===== config.mk =====
export PLATFORM = asap7
export DESIGN_NAME = spi_host_ctrl
export DESIGN_NICKNAME = d
export VERILOG_FILES = /design/src/rtl/spi_host_ctrl.sv
export SDC_FILE = /design/constraint.sdc
export NUM_CORES = 1
export LEC_CHECK = 0
export BUFFER_PORTS_ARGS = -buffer_cell BUFx2_ASAP7_75t_R
export CAP_MARGIN = 20
export CORE_ASPECT_RATIO = 1.2
export CORE_MARGIN = 1.2
export CORE_UTILIZATION = 30
export CORNER = BC
export CTS_BUF_LIST = BUFx8_ASAP7_75t_R
export DETAILED_ROUTE_END_ITERATION = 8
export SETUP_SLACK_MARGIN = 40.0
export SLEW_MARGIN = 10
export SYNTH_ARGS = -nofsm -noshare
export SYNTH_HDL_FRONTEND = slang
export SYNTH_SLANG_ARGS = --single-unit

===== constraint.sdc =====
# times in ps, capacitances in fF
create_clock -name spi_clk -period 310 [get_ports spi_clk]
set_input_delay 31 -clock spi_clk [delete_from_list [all_inputs] [get_ports spi_clk]]
set_output_delay 31 -clock spi_clk [all_outputs]
set_load 1 [all_outputs]

===== src/rtl/spi_host_ctrl.sv =====
// ---------------------------------------------------------------------------
// spi_host_ctrl
//    SPI initiator for the PSEC6 configuration/readback register port.
//    Mode 0, MSB first. A frame is one header byte {rw, addr[6:0]} followed
//    by nbytes data bytes; the target auto-increments the register address.
//
//    Ports
//       spi_clk    controller clock, all logic on posedge
//       full_rstn  asynchronous active-low reset
//       start      one-cycle frame request, only honoured in IDLE
//       rw         1 = write, 0 = read
//       addr       start register address
//       nbytes     data byte count, saturated to MAX_BYTES
//       tx_data    next write byte
//       tx_valid   tx_data valid
//       tx_ready   byte taken this cycle (tx_valid & tx_ready = transfer)
//       rx_data    last received read byte
//       rx_valid   one-cycle pulse, rx_data updated
//       busy       high from accepted start until done
//       done       one-cycle pulse at frame end
//       csb        chip select, active-low
//       sclk       serial clock, idles low
//       pico       serial data to target
//       poci       serial data from target
//
//    state   | meaning
//    --------+-------------------------------------------------------------
//    IDLE    | csb high, waiting for start
//    SETUP   | csb low, first header bit on pico, CS_SETUP cycles
//    HEADER  | shifting the 8 header bits
//    DATA    | shifting data bytes; write underrun parks here with sclk low
//    HOLD    | sclk low, csb low for CS_HOLD cycles, then done
// ---------------------------------------------------------------------------
module spi_host_ctrl #(
   parameter int CLK_DIV   = 2,
   parameter int MAX_BYTES = 16,
   parameter int CS_SETUP  = 2,
   parameter int CS_HOLD   = 2,
   parameter int BW        = $clog2(MAX_BYTES + 1)
) (
   input  logic          spi_clk,
   input  logic          full_rstn,
   input  logic          start,
   input  logic          rw,
   input  logic [6:0]    addr,
   input  logic [BW-1:0] nbytes,
   input  logic [7:0]    tx_data,
   input  logic          tx_valid,
   output logic          tx_ready,
   output logic [7:0]    rx_data,
   output logic          rx_valid,
   output logic          busy,
   output logic          done,
   output logic          csb,
   output logic          sclk,
   output logic          pico,
   input  logic          poci
);

   localparam int DW    = (CLK_DIV > 1) ? $clog2(CLK_DIV) : 1;
   localparam int CSMAX = (CS_SETUP > CS_HOLD) ? CS_SETUP : CS_HOLD;
   localparam int CW    = (CSMAX > 1) ? $clog2(CSMAX) : 1;

   localparam logic [DW-1:0] DIV_LOAD   = DW'(CLK_DIV - 1);
   localparam logic [CW-1:0] SETUP_LOAD = CW'(CS_SETUP - 1);
   localparam logic [CW-1:0] HOLD_LOAD  = CW'(CS_HOLD - 1);
   localparam logic [BW-1:0] MAX_NB     = BW'(MAX_BYTES);

   typedef enum logic [2:0] {
      ST_IDLE,
      ST_SETUP,
      ST_HEADER,
      ST_DATA,
      ST_HOLD
   } state_t;

   state_t        state;
   logic          rw_q;
   logic [6:0]    tx_shift;     // bits still to go out after the one on pico
   logic [7:0]    rx_shift;
   logic [DW-1:0] div_cnt;
   logic [2:0]    bit_cnt;
   logic [BW-1:0] byte_cnt;     // bytes left, including the one in flight
   logic [CW-1:0] cs_cnt;
   logic          wait_tx;      // write underrun: waiting for tx_valid
   logic          rx_pend;      // last rising edge of a read byte was just seen

   logic div_tc;
   logic byte_end;
   logic more_bytes;
   logic want_byte;

   assign div_tc   = (div_cnt == '0);
   assign byte_end = ((state == ST_HEADER) || (state == ST_DATA)) && !wait_tx &&
                     sclk && div_tc && (bit_cnt == 3'd0);
   // In HEADER the counter still holds the full byte count; in DATA it
   // includes the byte finishing now.
   assign more_bytes = (state == ST_HEADER) ? (byte_cnt != '0) : (byte_cnt != BW'(1));

   // The next write byte is wanted on the falling edge that closes the
   // previous byte, or at any time while parked in an underrun.
   assign want_byte = rw_q && (((state == ST_DATA) && wait_tx) || (byte_end && more_bytes));
   assign tx_ready  = want_byte && tx_valid;

   always_ff @(posedge spi_clk or negedge full_rstn) begin
      if (!full_rstn) begin
         state    <= ST_IDLE;
         rw_q     <= 1'b0;
         tx_shift <= '0;
         rx_shift <= '0;
         div_cnt  <= '0;
         bit_cnt  <= '0;
         byte_cnt <= '0;
         cs_cnt   <= '0;
         wait_tx  <= 1'b0;
         rx_pend  <= 1'b0;
         rx_data  <= '0;
         rx_valid <= 1'b0;
         busy     <= 1'b0;
         done     <= 1'b0;
         csb      <= 1'b1;
         sclk     <= 1'b0;
         pico     <= 1'b0;
      end else begin
         done     <= 1'b0;
         rx_valid <= 1'b0;

         if (rx_pend) begin
            rx_data  <= rx_shift;
            rx_valid <= 1'b1;
            rx_pend  <= 1'b0;
         end

         case (state)
            ST_IDLE: begin
               csb  <= 1'b1;
               sclk <= 1'b0;
               // the done cycle itself does not accept a new start
               if (start && !done) begin
                  rw_q     <= rw;
                  pico     <= rw;
                  tx_shift <= addr;
                  byte_cnt <= (nbytes > MAX_NB) ? MAX_NB : nbytes;
                  cs_cnt   <= SETUP_LOAD;
                  busy     <= 1'b1;
                  csb      <= 1'b0;
                  state    <= ST_SETUP;
               end
            end

            ST_SETUP: begin
               if (cs_cnt == '0) begin
                  div_cnt <= DIV_LOAD;
                  bit_cnt <= 3'd7;
                  state   <= ST_HEADER;
               end else begin
                  cs_cnt <= cs_cnt - CW'(1);
               end
            end

            ST_HEADER, ST_DATA: begin
               if (wait_tx) begin
                  // sclk stays low and the bit timer stays loaded until data arrives
                  if (tx_valid) begin
                     pico     <= tx_data[7];
                     tx_shift <= tx_data[6:0];
                     wait_tx  <= 1'b0;
                  end
               end else if (!div_tc) begin
                  div_cnt <= div_cnt - DW'(1);
               end else begin
                  div_cnt <= DIV_LOAD;
                  if (!sclk) begin
                     sclk     <= 1'b1;
                     rx_shift <= {rx_shift[6:0], poci};
                     if ((state == ST_DATA) && !rw_q && (bit_cnt == 3'd0)) begin
                        rx_pend <= 1'b1;
                     end
                  end else begin
                     sclk <= 1'b0;
                     if (bit_cnt != 3'd0) begin
                        bit_cnt  <= bit_cnt - 3'd1;
                        pico     <= tx_shift[6];
                        tx_shift <= {tx_shift[5:0], 1'b0};
                     end else begin
                        if (state == ST_DATA) begin
                           byte_cnt <= byte_cnt - BW'(1);
                        end
                        if (!more_bytes) begin
                           pico   <= 1'b0;
                           cs_cnt <= HOLD_LOAD;
                           state  <= ST_HOLD;
                        end else begin
                           bit_cnt <= 3'd7;
                           state   <= ST_DATA;
                           if (!rw_q) begin
                              pico     <= 1'b0;
                              tx_shift <= '0;
                           end else if (tx_valid) begin
                              pico     <= tx_data[7];
                              tx_shift <= tx_data[6:0];
                           end else begin
                              wait_tx <= 1'b1;
                           end
                        end
                     end
                  end
               end
            end

            ST_HOLD: begin
               sclk <= 1'b0;
               if (cs_cnt == '0) begin
                  csb   <= 1'b1;
                  busy  <= 1'b0;
                  done  <= 1'b1;
                  state <= ST_IDLE;
               end else begin
                  cs_cnt <= cs_cnt - CW'(1);
               end
            end

            default: state <= ST_IDLE;
         endcase
      end
   end

endmodule


==> Yosys cells after proc, flatten, opt, wreduce, memory -nomap -nowiden <==
Index checks and enable logic that the tools add are counted.
W data, S select, Z words.
{ "totals": {"input_bits": 26, "reg_bits": 45, "output_inout_bits": 15, "elab_cells": 161} }
{ "op_classes": {"bitwise": 3, "mux": 78, "n_addsub": 4, "n_lt_le_gt_ge": 1, "n_eq_ne": 18, "reduce_logical": 40} }
{ "op_table": {"columns": ["cell", "n"], "rows": [
  ["$mux W7", 8],
  ["$mux W3", 14],
  ["$mux W1", 39],
  ["$mux W5", 7],
  ["$reduce_and A7 Y1", 3],
  ["$ne A2 B2 Y1 const B", 9],
  ["$pmux W7 S2", 1],
  ["$pmux W3 S4", 1],
  ["$logic_and A1 B1 Y1", 11],
  ["$pmux W1 S2", 5],
  ["$pmux W5 S2", 1],
  ["$ne A3 B3 Y1 const B", 3],
  ["$reduce_and A3 Y1", 3],
  ["$reduce_and A4 Y1", 2],
  ["$reduce_bool A2 Y1", 4],
  ["$eq A3 B2 Y1 const B", 2],
  ["$logic_not A3 Y1", 2],
  ["$pmux W3 S2", 1],
  ["$reduce_and A6 Y1", 1],
  ["$reduce_bool A3 Y1", 2],
  ["$reduce_or A2 Y1", 3],
  ["$gt A5 B5 Y1 const B", 1],
  ["$ne A5 B1 Y1 const B", 1],
  ["$reduce_and A5 Y1", 1],
  ["other kinds (12)", 19]
]} }

==> Depth between registers and ports, before layout <==
Gate-level depths: netlist of run 1.
{ "depth": {"word_depth": 10, "mapped_depth": 8, "ltp_nobuf": 5} }

==> Worst setup path after synthesis of run 1 <==
OpenSTA, ideal clock, no wires.
{ "synth_path": {"kind": "reg2out", "startpoint": "reg state[1]", "endpoint": "out tx_ready", "path_slack_ps": 106.2, "path_buffers": 3, "required_ps": 279.0, "stages_incl_launch_ff": 8, "arrival_ps": 172.8, "cell_sequence": "DFFASRHQNx1 > INVx2 > BUFx6f > AND2x2 > BUFx4f > BUFx2 > AO32x1 > AND3x1"} }
{ "synth_between": {"elab_chain_len": 10, "word_cells_on_any_way": 13, "classes_between": "eq/ne: 2; mux: 1; reduce/logical: 10"} }
{ "synth_lines": {"columns": ["element", "line_no", "rtl"], "rows": [
  ["start, declared", "77", "state_t state;"],
  ["start signal, assigned", "107", "state <= ST_IDLE;"],
  ["start signal, assigned", "147", "state <= ST_SETUP;"],
  ["start signal, assigned", "155", "state <= ST_HEADER;"],
  ["$eq A3 B2 Y1 (on tied branches)", "94, 98, 102", null],
  ["$logic_or A1 B1 Y1", "94", "assign byte_end = ((state == ST_HEADER) || (state == ST_DATA)) && !wait_tx &&"],
  ["$logic_and A1 B1 Y1 (2 in series)", "94", null],
  ["$logic_and A1 B1 Y1 (2 in series)", "95", "sclk && div_tc && (bit_cnt == 3'd0);"],
  ["$logic_and A1 B1 Y1", "102", "assign want_byte = rw_q && (((state == ST_DATA) && wait_tx) || (byte_end && more_bytes));"],
  ["$logic_or A1 B1 Y1 *", "102", null],
  ["$logic_and A1 B1 Y1 *", "102", null],
  ["$logic_and A1 B1 Y1 *", "103", "assign tx_ready = want_byte && tx_valid;"],
  ["end, declared", "49", "output logic tx_ready,"]
]} }
Mark *: on every way between the ends. The rest lies on a longest branch, timed or not.

==> Worst setup path after layout of run 1 <==
{ "layout_path": {"startpoint": "reg byte_cnt[2]", "endpoint": "out tx_ready"} }
{ "layout_between": {"elab_chain_len": 6, "word_cells_on_any_way": 7, "classes_between": "eq/ne: 1; mux: 1; reduce/logical: 5"} }
{ "layout_lines": {"columns": ["element", "line_no", "rtl"], "rows": [
  ["start, declared", "83", "logic [BW-1:0] byte_cnt;"],
  ["start signal, assigned", "143", "byte_cnt <= (nbytes > MAX_NB) ? MAX_NB : nbytes;"],
  ["start signal, assigned", "187", "byte_cnt <= byte_cnt - BW'(1);"],
  ["$ne A5 B1 Y1 or $reduce_bool A5 Y1 (tied branches)", "98", "assign more_bytes = (state == ST_HEADER) ? (byte_cnt != '0) : (byte_cnt != BW'(1));"],
  ["$mux W1 *", "98", null],
  ["$logic_and A1 B1 Y1 *", "102", null],
  ["$logic_or A1 B1 Y1 *", "102", null],
  ["$logic_and A1 B1 Y1 *", "102", null],
  ["$logic_and A1 B1 Y1 *", "103", null]
]} }
Marks and branches as above.

==> results of run 1 <==
==> kinds of logic after synthesis <==
logic type / after synthesis
AO/OA/AOI/OAI: 87
other: 1
flip-flops: 45
AND/OR/NAND/NOR: 79
buffers and inverters: 62
==> cell usage after synthesis, drive strengths merged, types with 3 or more instances <==
cell type,count
AND2,14
AND3,10
AND4,6
AND5,3
AO21,12
AO22,3
AO32,4
AOI21,12
AOI22,3
BUF,15
DFFASRHQN,45
INV,47
NAND2,13
NOR2,7
OA21,20
OA211,7
OA22,5
OA222,6
OAI21,4
OAI22,7
OR3,16
OR4,6
==> power by group <==
part / total [W] / internal [W] / switching [W]
Sequential: 0.000336 / 0.000268 / 0.0000679
Combinational: 0.000353 / 0.000178 / 0.000175
Clock: 0.000162 / 0.0000796 / 0.0000826
==> stage by stage <==
step | area, um2 | worst slack (ps) | std cells
final | 47.0 | 57.9 | 450
after global routing | 47.0 | 52.0 | 450
after CTS | 46.5 | 42.5 | 445
after detailed placement | 45.4 | 85.2 | 437
after global placement | 45.4 | 87.6 | 437
after floorplan | 41.1 | 106 | 318
==> sequential cells by signal, indices dropped and copies added, names as in the netlist, 3 cells and up <==
register	flops
byte_cnt	5
bit_cnt	3
rx_data	8
tx_shift	7
rx_shift	8
state	3
==> critical path: stages, from the launching register on <==
cell and delay [ps]:
DFFASRHQNx1 54, AND3x4 27, AND5x2 35, AOI211x1 12
AO32x1 26, AND3x1 14, BUFx2 14
==> layout make-up <==
type / count / area, um2 / share of cell area [%]
Clock inverter: 3 / 0.262 / 0.559
Sequential cell: 45 / 17.1 / 36.3
Tie cell: 45 / 1.97 / 4.19
Multi-Input combinational cell: 166 / 18.3 / 39.0
Tap cell: 90 / 2.62 / 5.59
Clock buffer: 5 / 0.875 / 1.86
Inverter: 47 / 2.14 / 4.56
Timing Repair Buffer: 49 / 3.70 / 7.89
==> worst max-delay path by stage <==
stage	from	slack, ps	cells past startpoint	end
2_1_floorplan	state[1]	106	7	tx_ready
3_3_place_gp	state[0]	88	5	tx_ready
3_5_place_dp	state[0]	85	5	tx_ready
4_1_cts	state[0]	42	5	tx_ready
5_1_grt	byte_cnt[2]	52	6	tx_ready
6_report	byte_cnt[2]	58	6	tx_ready
==> placed cells by master, fill, tap and decap left out, types with 2 or more instances in the layout <==
master,instances
DFFASRHQNx1,45
TIEHIx1,45
INVx1,44
BUFx2,40
OA21x2,20
OR3x1,16
AND2x2,14
NAND2x1,13
AOI21x1,12
AO21x1,11
BUFx3,9
AND3x1,8
NOR2x1,7
OAI22x1,7
OA211x2,7
AND4x1,6
OR4x1,6
OA222x2,6
OA22x2,5
BUFx8,5
AO32x1,4
OAI21x1,4
AO22x1,3
AOI22x1,3
INVx4,2
INVx3,2
AND3x4,2
AOI211x1,2
NAND3x1,2
AND5x1,2
==> routing by layer <==
metal | global-route usage [%] | routed length, um
M5 | 1.42 | 21
M6 | 0 | 0
M2 | 11.3 | 303
M7 | 0 | 0
M4 | 1.83 | 66
M3 | 9.25 | 369
==> metrics.csv, run 1 <==
metric,value,unit
status,completed,
cp.arrival,221,ps
drive_gt1_share,32.8,%
r2r_start,state[1],
start_util,31.1,%
cts_tree,built,
globalplace.congestion,0.582,
synth_area_leaders,"DFFASRHQNx1, OA21x2, INVx1, AOI21x1, OR3x1",
drt_iter0_markers,60,
ios,41,
yosysWarnings,1,
grt_pass1_wl,1220,um
finalHoldViolations,0,
totalPowerFinal,0.000851,W
port_buffers,40,
worst-setup-path-type,reg -> out,
core,126,um2
whs,5.99,ps
setup_viol,0,
maxCapViolations,0,
clock_sinks,45,
route.vias.total,2793,
synth_top_area_share,43.6,%
finalWirelength,761,um
grt_pass1_vias,2587,
ys_types,38,
cts_root_buf,BUFx8,
firstDrtPassIters,4,
r2r_slack,84,ps
seq_area_frac_synth,43.6,%
synthAdderAreaFrac,0,%
tightest_slew,101,ps
drtAntennaViolNets,0,
whs_path_depth,2,
htreeDepth,2,
synthXorXnorAreaFrac,0,%
yosys.area_share.simple,19.9,%
grt_max_degree,31,
row_count,45,
die-area,191,um2
leakage,24.1,nW
path_clk_slew,14,ps
p_per_area,18100,nW/um2
max_freq,3.97,GHz
synth.cell_area,39.1,um2
endpoint_kind,output port,
slew_violations,0,
die_h,14.9,um
startpoint_type,register,
hold_path_class,in -> reg,
wl_per_cell,1.69,um
area_delta_synth_final,20.0,%
finalNetCount,385,
cp_max_fo,5,
synth_comb_area_leader,compound AO/OA/AOI/OAI gates,
slew_headroom,68.6,%
cts_hold_buf,0,
r2r_end,tx_shift[0],
cts_resized,0,
fin_tns_setup,0,ps
ys_dominant_reg_cell,DFFASRHQNx1,
ir_worst_vdd,6620,uV
overflow,0,
avgViaCountPerCell,6.21,
cts_made_buffers,5,
finalClockSkew,2.49,ps
synth-compound-area-share,26.9,%
num_antenna_cells,0,
fill_cells,637,
worstPathRequired,279,ps
clock_latency,39,ps
min_from,poci,
hold_end,rx_shift[0],
synth_seq_cells,45,
worstRegToRegCells,5,
fin_crit,252,ps
fin_crit_sh,81.3,%
postCtsSetupBuffers,0,
drcViolationCount,0,
fin_util,37.3,%
avgSynthCellArea,0.143,um2
rsz0062_at_grt,no,
async_reset_ff_share,100,%
syn_inst,274,
grtUsageTotal,4.86,%
synth.largest_area_cell,DFFASRHQNx1,
die_w,12.8,um
clock_path_buffers,2,
hpwlAfterDp,581,um
Power figures use the tool's default switching activity.
==> run 2, diff against run 1 <==
- clock period: 310 -> 250 ps (I/O delays scaled with it)
==> run 2 against run 1 <==
Sequential power increased by 23%. Routed wire length grew 2.1%. Sequential cell count is the same. Largest power group unchanged. Clock power rose by 22%. Final area up 2.1%.
==> metrics.csv, run 2 (synthesis results as in run 1) <==
metric,value,unit,change
place_area,45.6,um2,was 45.4 um2
finalWirelength,777,um,was 761 um
cts_root_buf,BUFx8,,unchanged
r2r_start,byte_cnt[3],,was state[1]
clock_path_buffers,2,,unchanged
maxCapViolations,0,,unchanged
worst-setup-path-type,reg -> out,,unchanged
leakage,25.6,nW,was 24.1 nW
drtAntennaViolNets,0,,unchanged
cts_tree,built,,unchanged
max_freq,4.30,GHz,
finalWorstSetupSlack,17.6,ps,was 57.9 ps
hold_end,byte_cnt[4],,was rx_shift[0]
layoutNonFillerInstCount,459,,was 450
r2r_end,tx_shift[0],,unchanged
avgViaCountPerCell,6.13,,was 6.21
p_comb_share,43.4,%,was 41.5%
worstRegToRegCells,6,,was 5
row_count,45,,unchanged
globalplace.congestion,0.578,,was 0.582
worstPathRequired,225,ps,was 279 ps
grt_max_degree,37,,was 31
grt_pass1_wl,1290,um,was 1220 um
status,completed,,unchanged
switching_share,37.9,%,was 38.2%
die_w,12.8,um,unchanged
fin_tns_setup,0,ps,unchanged
finalHoldViolations,0,,unchanged
grtUsageTotal,5.04,%,was 4.86%
critPathBufInv,1,,unchanged
internal_power,0.000669,W,was 0.000526 W
critPathTopFamily,simple AND/OR/NAND/NOR gates,,unchanged
overflow,0,,unchanged
rsz0062_at_grt,yes,,was no
slew_headroom,61.4,%,was 68.6%
dp_cells,439,,was 437
slowest_stage,DFFASRHQNx1,,unchanged
top_regs,"rx_data: 8 flops, rx_shift: 8 flops, tx_shift: 7 flops",,unchanged
path_clk_slew,14,ps,about the same
drive_gt1_share,35.0,%,was 32.8%
hold_path_class,in -> reg,,unchanged
core,126,um2,unchanged
p_per_area,22500,nW/um2,was 18100 nW/um2
pre_cts_ws,32.7,ps,was 85.2 ps
ir_worst_vdd,6570,uV,was 6620 uV
slowest_delay,50,ps,was 54 ps
clock_latency,38,ps,was 39 ps
firstDrtPassIters,3,,was 4
endpoint_kind,output port,,unchanged
min_from,nbytes[4],,was poci
crit_chain,AND3x4 -> AND5x2 -> AOI211x1 -> AO32x1 -> AND3x1 -> BUFx3,,was AND3x4 -> AND5x2 -> AOI211x1 -> AO32x1 -> AND3x1 -> BUFx2
cts_made_buffers,5,,unchanged
area_delta_synth_final,22.5,%,was 20.0%
num_antenna_cells,0,,unchanged
drt_iter0_markers,53,,was 60
whs,2.35,ps,was 5.99 ps
seq_power_share,38.3,%,was 39.5%
setup_viol,0,,unchanged
ios,41,,unchanged
startpoint_type,register,,unchanged
cp.arrival,207,ps,was 221 ps
cp_max_fo,4,,was 5
die-area,191,um2,unchanged
hpwlAfterDp,580,um,was 581 um
final_cell_mix,"DFFASRHQNx1, TIEHIx1, INVx1",,unchanged
fin_crit_sh,93.0,%,
htreeDepth,2,,unchanged
r2r_slack,45,ps,was 84 ps
wl_per_cell,1.69,um,about the same
grt_pass1_vias,2725,,was 2587
whs_path_depth,3,,was 2
finalClockSkew,2.26,ps,was 2.49 ps
finalNetCount,394,,was 385
die_h,14.9,um,unchanged
tightest_slew,124,ps,was 101 ps
drcViolationCount,0,,unchanged
clock_sinks,45,,unchanged
port_buffers,40,,unchanged
slew_violations,0,,unchanged
fin_crit,232,ps,
route.vias.total,2812,,was 2793
start_util,31.1,%,unchanged
pwr-share-clk,18.4,%,was 19.0%
p_switching,0.000407,W,was 0.000326 W
final_area,47.9,um2,was 47.0 um2
[run 2: cell count changes in the layout (fill, tap and decap cells not counted)]
cell    before  now
AND2x2      14   13
AND2x4       0    1
AND3x1       8    7
AND3x2       0    1
BUFx3        9   16
BUFx6f       0    2
INVx3        2    3
INVx4        2    1
OR3x1       16   15
OR3x2        0    1
[run 2: final cells by class]
class | instances | area, um2
tie cells | 45 | 1.97
clock inverters | 3 | 0.248
fillers | 612 | 78.0
inverters | 47 | 2.14
well taps | 90 | 2.62
flip-flops and latches | 45 | 17.1
clock buffers | 5 | 0.875
repair buffers | 58 | 4.61
multi-input cells | 166 | 18.4
[run 2: how the worst max path moves through the flow]
stage	end	cells past startpoint	slack, ps	start
after detailed placement	tx_ready	6	33	byte_cnt[2]
after floorplan	tx_ready	7	52	state[1]
after global placement	tx_ready	6	34	byte_cnt[2]
after CTS	tx_ready	6	16	byte_cnt[3]
final	tx_ready	6	18	byte_cnt[3]
after global routing	tx_ready	6	13	byte_cnt[3]
[run 2: stage by stage]
step           util (%)  power, W
5_1_grt            38.1   0.00112
4_1_cts            37.6   0.00107
3_5_place_dp       36.2  0.000859
3_3_place_gp       36.2  0.000854
2_1_floorplan         -  0.000818
6_report           38.1   0.00108
[run 2: worst reg2reg max path, stage delays in order, from the launching register on]
cell and delay (ps):
DFFASRHQNx1 50, AND3x4 24, AND5x2 31, BUFx3 16
AND4x1 22, OR3x2 24, OA22x2 24
[run 2: repair_timing]
action | 4_1_cts | 5_1_grt
pin swaps | 3 | 3
hold buffers | 1 | 0
gates resized for setup | 2 | 2
hold endpoints to repair | 1 | 0
setup buffers | 6 | 5
setup endpoints to repair | 9 | 3
[run 2: power groups by stage]
| stage | logic, W | clock network (W) | registers (W) |
|---|---|---|---|
| 6_report | 0.000467 | 0.000198 | 0.000412 |
| 5_1_grt | 0.000489 | 0.000210 | 0.000419 |
| 4_1_cts | 0.000457 | 0.000202 | 0.000412 |
| 3_5_place_dp | 0.000436 | 0 | 0.000424 |
| 3_3_place_gp | 0.000432 | 0 | 0.000422 |
| 2_1_floorplan | 0.000406 | 0 | 0.000411 |
[run 2: layer usage]
layer  global-route usage, %  up-vias  wire length [um]  share of wire, %
M1                         -     1108                 -                 -
M2                      11.0     1550               286                37
M3                      9.97      129               388                50
M4                      2.05       25                79                10
M5                      1.53        0                22               2.8
M6                         0        0                 0                 0
M7                         0        -                 0                 0
